**config.mk**
```make
export PLATFORM = ihp-sg13g2
export DESIGN_NAME = pc_update_ctrl
export DESIGN_NICKNAME = d
export VERILOG_FILES = /design/src/rtl/pc_update_ctrl.sv
export SDC_FILE = /design/constraint.sdc
export NUM_CORES = 1
export LEC_CHECK = 0
export ABC_AREA = 1
export BUFFER_PORTS_ARGS = -buffer_cell sg13g2_buf_2
export CELL_PAD_IN_SITES_DETAIL_PLACEMENT = 1
export CELL_PAD_IN_SITES_GLOBAL_PLACEMENT = 2
export CORE_ASPECT_RATIO = 0.9
export CORE_UTILIZATION = 30
export CTS_CLUSTER_SIZE = 6
export DETAILED_ROUTE_END_ITERATION = 7
export GPL_ROUTABILITY_DRIVEN = 0
export HOLD_SLACK_MARGIN = 0.1
export PLACE_DENSITY = 0.88
export SYNTH_ARGS = -nofsm -noshare
export SYNTH_HDL_FRONTEND = slang
export SYNTH_SLANG_ARGS = --single-unit
```
**constraint.sdc**
```tcl
create_clock -name clk -period 6 [get_ports clk]
set_input_delay 1.8 -clock clk [delete_from_list [all_inputs] [get_ports clk]]
set_output_delay 1.8 -clock clk [all_outputs]
set_load 0.005 [all_outputs]
```
**src/rtl/pc_update_ctrl.sv**
```systemverilog
// PC-write controller: resolves same-cycle PC update requests, owns EPC, and
// sequences exception entry (save EPC, fetch vector, load vector into PC).
module pc_update_ctrl #(
  parameter int unsigned VEC_BASE = 253,
  parameter int unsigned MEM_LAT  = 1
) (
  input  logic        clk,
  input  logic        reset,
  input  logic        step_req,
  input  logic        jump_req,
  input  logic        branch_req,
  input  logic        zero,
  input  logic        rte_req,
  input  logic        exc_valid,
  input  logic [1:0]  exc_code,
  input  logic [31:0] pc_in,
  output logic [2:0]  PCSource,
  output logic        PCWrite,
  output logic [31:0] epc_out,
  output logic [31:0] mem_addr,
  output logic        mem_read,
  output logic        busy,
  output logic        exc_lost
);

  localparam logic [1:0] IDLE     = 2'd0;
  localparam logic [1:0] EXC_READ = 2'd1;
  localparam logic [1:0] EXC_WAIT = 2'd2;
  localparam logic [1:0] EXC_LOAD = 2'd3;

  localparam logic [2:0] SRC_JUMP   = 3'b000;
  localparam logic [2:0] SRC_RESULT = 3'b001;
  localparam logic [2:0] SRC_ALU    = 3'b010;
  localparam logic [2:0] SRC_MEM    = 3'b011;
  localparam logic [2:0] SRC_EPC    = 3'b100;

  localparam int unsigned CntW = (MEM_LAT < 2) ? 1 : $clog2(MEM_LAT + 1);
  localparam logic [CntW-1:0] LatInit = CntW'(MEM_LAT);
  localparam logic [31:0]     VecBase = 32'(VEC_BASE);

  logic [1:0]      state_q, state_d;
  logic [CntW-1:0] cnt_q, cnt_d;
  logic [31:0]     epc_q, epc_d;
  logic [31:0]     addr_q, addr_d;
  logic            lost_q, lost_d;
  logic [1:0]      code_eff;

  // Unused code 2'b11 shares the invalid-opcode vector.
  assign code_eff = (exc_code == 2'b11) ? 2'b00 : exc_code;

  always_comb begin
    state_d  = state_q;
    cnt_d    = cnt_q;
    epc_d    = epc_q;
    addr_d   = addr_q;
    lost_d   = lost_q;
    PCSource = SRC_RESULT;
    PCWrite  = 1'b0;
    mem_read = 1'b0;

    case (state_q)
      IDLE: begin
        if (exc_valid) begin
          epc_d   = pc_in - 32'd4;
          addr_d  = VecBase + {30'd0, code_eff};
          state_d = EXC_READ;
        end else if (rte_req) begin
          PCSource = SRC_EPC;
          PCWrite  = 1'b1;
        end else if (jump_req) begin
          PCSource = SRC_JUMP;
          PCWrite  = 1'b1;
        end else if (branch_req) begin
          PCSource = SRC_ALU;
          PCWrite  = zero;
        end else if (step_req) begin
          PCSource = SRC_RESULT;
          PCWrite  = 1'b1;
        end
      end
      EXC_READ: begin
        mem_read = 1'b1;
        cnt_d    = LatInit;
        state_d  = EXC_WAIT;
      end
      EXC_WAIT: begin
        cnt_d = cnt_q - CntW'(1);
        if (cnt_q == CntW'(1)) begin
          state_d = EXC_LOAD;
        end
      end
      EXC_LOAD: begin
        PCSource = SRC_MEM;
        PCWrite  = 1'b1;
        state_d  = IDLE;
      end
      default: state_d = IDLE;
    endcase

    // A second exception cannot be serviced mid-sequence; flag it and drop it.
    if ((state_q != IDLE) && exc_valid) begin
      lost_d = 1'b1;
    end
  end

  always_ff @(posedge clk or posedge reset) begin
    if (reset) begin
      state_q <= IDLE;
      cnt_q   <= '0;
      epc_q   <= '0;
      addr_q  <= '0;
      lost_q  <= 1'b0;
    end else begin
      state_q <= state_d;
      cnt_q   <= cnt_d;
      epc_q   <= epc_d;
      addr_q  <= addr_d;
      lost_q  <= lost_d;
    end
  end

  assign busy     = (state_q != IDLE);
  assign epc_out  = epc_q;
  assign mem_addr = addr_q;
  assign exc_lost = lost_q;

endmodule

```
==> flow_metrics.py, run 1 <==
metrics = {
    "die": {
        "die_area_um2": 22000,
        "fp-row-count": 28,
        "io_pins": 113,
        "initial_core_util": 0.305,
        "core_um2": 12600,
        "die_h_um": 142,
        "tap_cells": 0,
        "die_x_um": 154,
    },
    "synth": {
        "synth-seq-cells": 39,
        "syn_inst": 266,
        "ys_types": 25,
        "yosysSeqAreaShare": 0.496,
        "yosys_warnings": 1,
        "syn-mean-instance-area_um2": 14.5,
        "syn_area_um2": 3850,
    },
    "timing": {
        "maxSlewViolCount": 0,
        "setup_violations": 0,
        "period_minus_slack_ns": 4.10,
        "worst_slew_pin_slew_ns": 0.259,
        "hold_viol_final": 0,
        "holdWs_ns": 0.284,
        "fanout_violations": 0,
        "tns_ns": 0,
        "final.period_utilization": 0.683,
        "rsz0062_at_grt": "no",
        "final.setup.worst_slack_ns": 1.90,
        "max_freq_mhz": 244,
        "slew_headroom": 0.897,
        "skew_ns": 0.00300,
    },
    "worst_setup_path": {
        "ff2ff_setup_slack_ns": 4.32,
        "startpoint_type": "input port",
        "r2r_end": "epc_out[14]",
        "cp_data_required_time_ns": 4.20,
        "critPathCaptureType": "primary output",
        "r2r-start": "state_q[1]",
        "worst-setup-path-type": "in2out",
        "arrival_ns": 2.30,
        "worstPathMaxFanout": 3,
        "r2r_cells": 11,
    },
    "placement": {
        "place_inst": 357,
        "pre_cts_ws_ns": 1.91,
        "place.port_buffers": 88,
        "dp_hpwl_um": 7520,
    },
    "layout": {
        "fill_cells": 952,
        "mostFrequentLayoutCell": "buf_2",
        "syn2layout_area_growth_pct": 24.8,
        "layout-drive-gt1-share": 0.294,
        "final_cell_mix": "buf_2 (88), dfrbpq_1 (39), inv_1 (38)",
        "utilization": 0.381,
        "nNetsFinal": 410,
        "antenna_cells": 0,
        "final_cells": 367,
    },
    "cts": {
        "htreeDepth": 3,
        "clk_pin_slew_ns": 0.04,
        "clock-root-buffer": "buf_4",
        "postCtsSetupBuffers": 0,
        "post_cts_resize_count": 0,
        "cts_tree": "built",
        "numClockSinks": 39,
        "cts_made_buffers": 9,
        "clk_latency_ns": 0.23,
        "clk_path_buf_depth": 2,
        "cts_hold_buffers": 0,
    },
    "min_path": {
        "min_path_cells": 1,
        "hp-start": "exc_lost",
        "whs_endpoint": "exc_lost",
        "hold_class": "reg2reg",
    },
    "power": {
        "powerDensity_nw_per_um2": 189,
        "p_leak_nw": 472,
        "peakVddDrop_v": 0.00193,
    },
    "routing": {
        "wl_um": 9080,
        "drc": 0,
        "routed_via_density": 5.08,
        "ant_nets": 0,
        "drtPass1Iterations": 4,
        "post_drt_wl_per_cell_um": 24.8,
        "dr.first_iter.drc_count": 55,
        "dr_total_vias": 1863,
    },
    "global_route": {
        "grt_pass1_wl_um": 14000,
        "grt_antenna_before_repair": 0,
        "grt.total_usage": 0.0569,
        "grt_overflow": 0,
        "grt_pass1_vias": 2162,
        "grt_start_max_net_pins": 9,
    },
    "flow_run": {
        "maxCapViolations": 0,
    },
    "run_status": {
        "status": "finished, final reports clean",
    },
}
[report_power, final]
part	internal, mW	total [mW]	switching [mW]
sequential	0.507	0.544	0.0368
clock	0.0555	0.118	0.0622
combinational	0.129	0.248	0.119
[layer usage]
layer   wire length (um)  vias to the layer above  part of all wire  global-route usage
Metal3              3960                       10              0.44              0.0930
Metal2              5070                      813              0.56               0.141
Metal4                48                        0            0.0053                   0
Metal5                 0                        -                 0                   0
Metal1                 -                     1040                 -                   -
[worst max-delay path, stage by stage]
cell and delay (ns):
buf_2 0.06, inv_1 0.05, nand3b_1 0.13, nor2_1 0.09, o21ai_1 0.08, buf_2 0.08
[area by class of cell]
class | instances | area [um2] | share of cell area
clock buffers | 9 | 131 | 0.0272
clock inverters | 1 | 5.44 | 0.00113
flip-flops and latches | 39 | 1910 | 0.398
tie cells | 24 | 174 | 0.0363
multi-input cells | 153 | 1470 | 0.306
repair buffers | 103 | 907 | 0.189
inverters | 38 | 209 | 0.0434
[kinds of logic (layout without fill, tap and decap cells)]
family	count (synthesis)	in the layout	share of synthesized area
multiplexers	2	2	0.00943
flip-flops	39	39	0.496
buffers and inverters	73	151	0.120
other	1	24	0.00189
AND/OR/NAND/NOR	88	88	0.201
AO/OA/AOI/OAI	58	58	0.152
XOR/XNOR	5	5	0.0189
[metrics by stage]
step           power, mW  cell area (um2)
2_1_floorplan      0.661             4020
3_3_place_gp       0.796             4670
3_5_place_dp       0.804             4670
4_1_cts            0.925             4800
5_1_grt            0.971             4800
6_report           0.910             4800
[state kept, by name (all words and copies together) (netlist names)]
register / cells
exc_lost: 1
mem_addr: 3
cnt_q: 1
epc_out: 32
state_q: 2
[worst max path at each step]
| stage | slack (ns) | start | cells past startpoint | endpoint |
|---|---|---|---|---|
| after global placement | 1.95 | rte_req | 6 | PCWrite |
| after CTS | 1.89 | rte_req | 6 | PCWrite |
| after floorplan | 2.10 | rte_req | 4 | PCWrite |
| after detailed placement | 1.91 | rte_req | 6 | PCWrite |
| after global routing | 1.86 | rte_req | 6 | PCWrite |
| final | 1.90 | rte_req | 6 | PCWrite |
[cell usage after synthesis]
| cell | count | area, um2 |
|---|---|---|
| nand2b_2 | 1 | 14.5 |
| dfrbpq_1 | 39 | 1910 |
| and3_1 | 1 | 12.7 |
| a22oi_1 | 5 | 54.2 |
| inv_2 | 1 | 7.26 |
| nand3b_1 | 1 | 12.7 |
| nand2_2 | 1 | 10.9 |
| a21oi_1 | 28 | 254 |
| o21ai_1 | 11 | 99.8 |
| nor2_1 | 26 | 189 |
| xnor2_1 | 3 | 43.5 |
| nand3_1 | 8 | 72.6 |
| nor3_1 | 3 | 27.2 |
| nor2b_1 | 2 | 18.1 |
| nand4_1 | 4 | 43.5 |
| nor2_2 | 2 | 21.8 |
| mux2_1 | 2 | 36.3 |
| a21o_1 | 14 | 178 |
| tielo | 1 | 7.26 |
| buf_1 | 35 | 254 |
| nand2_1 | 26 | 189 |
| nor3_2 | 6 | 98.0 |
| xor2_1 | 2 | 29.0 |
| nand2b_1 | 7 | 63.5 |
| inv_1 | 37 | 201 |
Note: power is estimated with default switching activity, not from simulation.
==> inputs of run 2 (changes only) <==
--- a/config.mk
+++ b/config.mk
@@ -10,12 +10,12 @@
 export CELL_PAD_IN_SITES_DETAIL_PLACEMENT = 1
 export CELL_PAD_IN_SITES_GLOBAL_PLACEMENT = 2
 export CORE_ASPECT_RATIO = 0.9
-export CORE_UTILIZATION = 30
+export CORE_UTILIZATION = 28
 export CTS_CLUSTER_SIZE = 6
 export DETAILED_ROUTE_END_ITERATION = 7
 export GPL_ROUTABILITY_DRIVEN = 0
 export HOLD_SLACK_MARGIN = 0.1
-export PLACE_DENSITY = 0.88
+export PLACE_DENSITY = 0.83
 export SYNTH_ARGS = -nofsm -noshare
 export SYNTH_HDL_FRONTEND = slang
 export SYNTH_SLANG_ARGS = --single-unit
==> constraint.sdc (replaced) <==
create_clock -name clk -period 3.9 [get_ports clk]
set_input_delay 1.17 -clock clk [delete_from_list [all_inputs] [get_ports clk]]
set_output_delay 1.17 -clock clk [all_outputs]
set_load 0.005 [all_outputs]
==> run 2 against run 1 <==
  * Clock power grew 52%
  * Critical path depth increased by 7
  * Via count rose by 1.6%
  * Power increased by 54%
  * Worst hold slack improved by 0.0012 ns
  * Clock skew up 0.0029 ns
  * Sequential share of layout area unchanged
  * Global-route usage fell by 0.23 points
  * Sequential power grew 54%
  * Sequential cell count unchanged
  * Worst setup slack got worse by 0.85 ns
  * Count of clock-buffer cells in the layout stayed put
==> flow_metrics.py, run 2 (same netlist as run 1, synthesis figures left out) <==
metrics = {
    "cts": {
        "cts_tree": "built",
        "clock-root-buffer": "buf_4",
        "post_cts_resize_count": 0,
        "cts_made_buffers": 9,
        "cts_hold_buffers": 0,
        "postCtsSetupBuffers": 0,
        "clk_latency_ns": 0.23,
        "clk_path_buf_depth": 2,
        "clk_pin_slew_ns": 0.04,
        "numClockSinks": 39,
        "htreeDepth": 3,
    },
    "worst_setup_path": {
        "r2r_cells": 9,
        "critPathCaptureType": "flop",
        "path_cells": "buf_2, nor2_2, nand4_1, nor3_2, nand4_1, nor3_2, nand4_1, nor3_2, nand4_1, nor2_1, nor2_1, nand2_1, nand2_2",
        "worst-setup-path-type": "in2reg",
        "cp_common_cell": "nand4_1",
        "worstPathMaxFanout": 4,
        "critical_path.max_stage_delay_ns": 0.26,
        "path_depth": 13,
        "startpoint_type": "input port",
        "arrival_ns": 2.96,
        "crit_path_top_delay_cell": "nand4_1",
        "cp_data_required_time_ns": 4.02,
        "worst-path-buf-inv": 1,
        "cp_top_family": "simple AND/OR/NAND/NOR gates",
    },
    "placement": {
        "pre_cts_ws_ns": 0.773,
        "dp_hpwl_um": 7760,
        "place.port_buffers": 88,
        "place_area_um2": 4670,
    },
    "global_route": {
        "grt_antenna_before_repair": 0,
        "grt_start_max_net_pins": 9,
        "grt_overflow": 0,
        "grt_pass1_wl_um": 14300,
        "grt.total_usage": 0.0546,
        "grt_pass1_vias": 2134,
    },
    "timing": {
        "max_freq_mhz": 352,
        "final.period_utilization": 0.729,
        "worst_slew_pin_slew_ns": 0.381,
        "tns_ns": 0,
        "setup_violations": 0,
        "slew_headroom": 0.848,
        "rsz0062_at_grt": "no",
        "maxSlewViolCount": 0,
        "period_minus_slack_ns": 2.84,
        "hold_viol_final": 0,
        "skew_ns": 0.00595,
        "fanout_violations": 0,
        "final.setup.worst_slack_ns": 1.06,
    },
    "die": {
        "core_um2": 13500,
        "io_pins": 113,
        "fp-row-count": 29,
        "die_x_um": 159,
        "die_h_um": 146,
        "tap_cells": 0,
        "die_area_um2": 23200,
        "initial_core_util": 0.286,
    },
    "power": {
        "power_mw": 1.40,
        "p_leak_nw": 524,
        "peakVddDrop_v": 0.00355,
        "powerDensity_nw_per_um2": 291,
    },
    "layout": {
        "syn2layout_area_growth_pct": 24.8,
        "design_area_um2": 4800,
        "antenna_cells": 0,
        "mostFrequentLayoutCell": "buf_2",
        "layout-drive-gt1-share": 0.294,
        "final_cell_mix": "buf_2 (88), dfrbpq_1 (39), inv_1 (38)",
        "utilization": 0.357,
        "nNetsFinal": 410,
        "fill_cells": 1032,
        "largest_reg_flops": 32,
    },
    "run_status": {
        "status": "finished, final reports clean",
    },
    "routing": {
        "drc": 0,
        "drtPass1Iterations": 5,
        "wl_um": 9260,
        "dr_total_vias": 1892,
        "routed_via_density": 5.16,
        "dr.first_iter.drc_count": 77,
        "post_drt_wl_per_cell_um": 25.2,
        "ant_nets": 0,
    },
    "min_path": {
        "min_path_cells": 1,
        "hold_class": "reg2reg",
    },
    "flow_run": {
        "maxCapViolations": 0,
    },
}
[run 2: cell counts in the layout (fill, tap and decap cells not counted)]
Identical to the previous run, type by type.
[run 2: area by class of cell]
cell class / instances / area (um2) / share of cell area
Clock buffer: 9 / 131 / 0.0272
Tie cell: 24 / 174 / 0.0363
Multi-Input combinational cell: 153 / 1470 / 0.306
Inverter: 38 / 209 / 0.0434
Sequential cell: 39 / 1910 / 0.398
Clock inverter: 1 / 5.44 / 0.00113
Timing Repair Buffer: 103 / 907 / 0.189
[run 2: where the power goes]
| part | internal (mW) | total, mW | switching [mW] |
|---|---|---|---|
| clock | 0.0854 | 0.179 | 0.0930 |
| combinational | 0.199 | 0.384 | 0.185 |
| sequential | 0.781 | 0.837 | 0.0559 |
[run 2: final timing paths]
kind | slack (ns) | endpoint | start
min in group asynchronous | 1.29 | epc_out[21] | reset
max in group asynchronous | 2.08 | epc_out[14] | reset
hold / removal | 0.29 | exc_lost | exc_lost
setup / recovery | 1.06 | epc_out[30] | pc_in[2]
hold reg to reg | 0.29 | exc_lost | exc_lost
setup reg to reg | 2.30 | epc_out[16] | state_q[1]
[run 2: stage by stage]
stage / cells / hold slack, ns
6_report: 367 / 0.286
5_1_grt: 367 / 0.308
4_1_cts: 367 / 0.291
3_5_place_dp: 357 / 0.280
3_3_place_gp: 357 / 0.271
2_1_floorplan: 289 / 0.269
[run 2: routing by layer]
metal   wire (um)  share of wire  GRT usage  vias to the layer above
Metal1          -              -          -                     1036
Metal2       5180           0.56      0.135                      847
Metal3       4060           0.44     0.0888                        9
Metal4         27         0.0029          0                        0
Metal5          0              0          0                        -
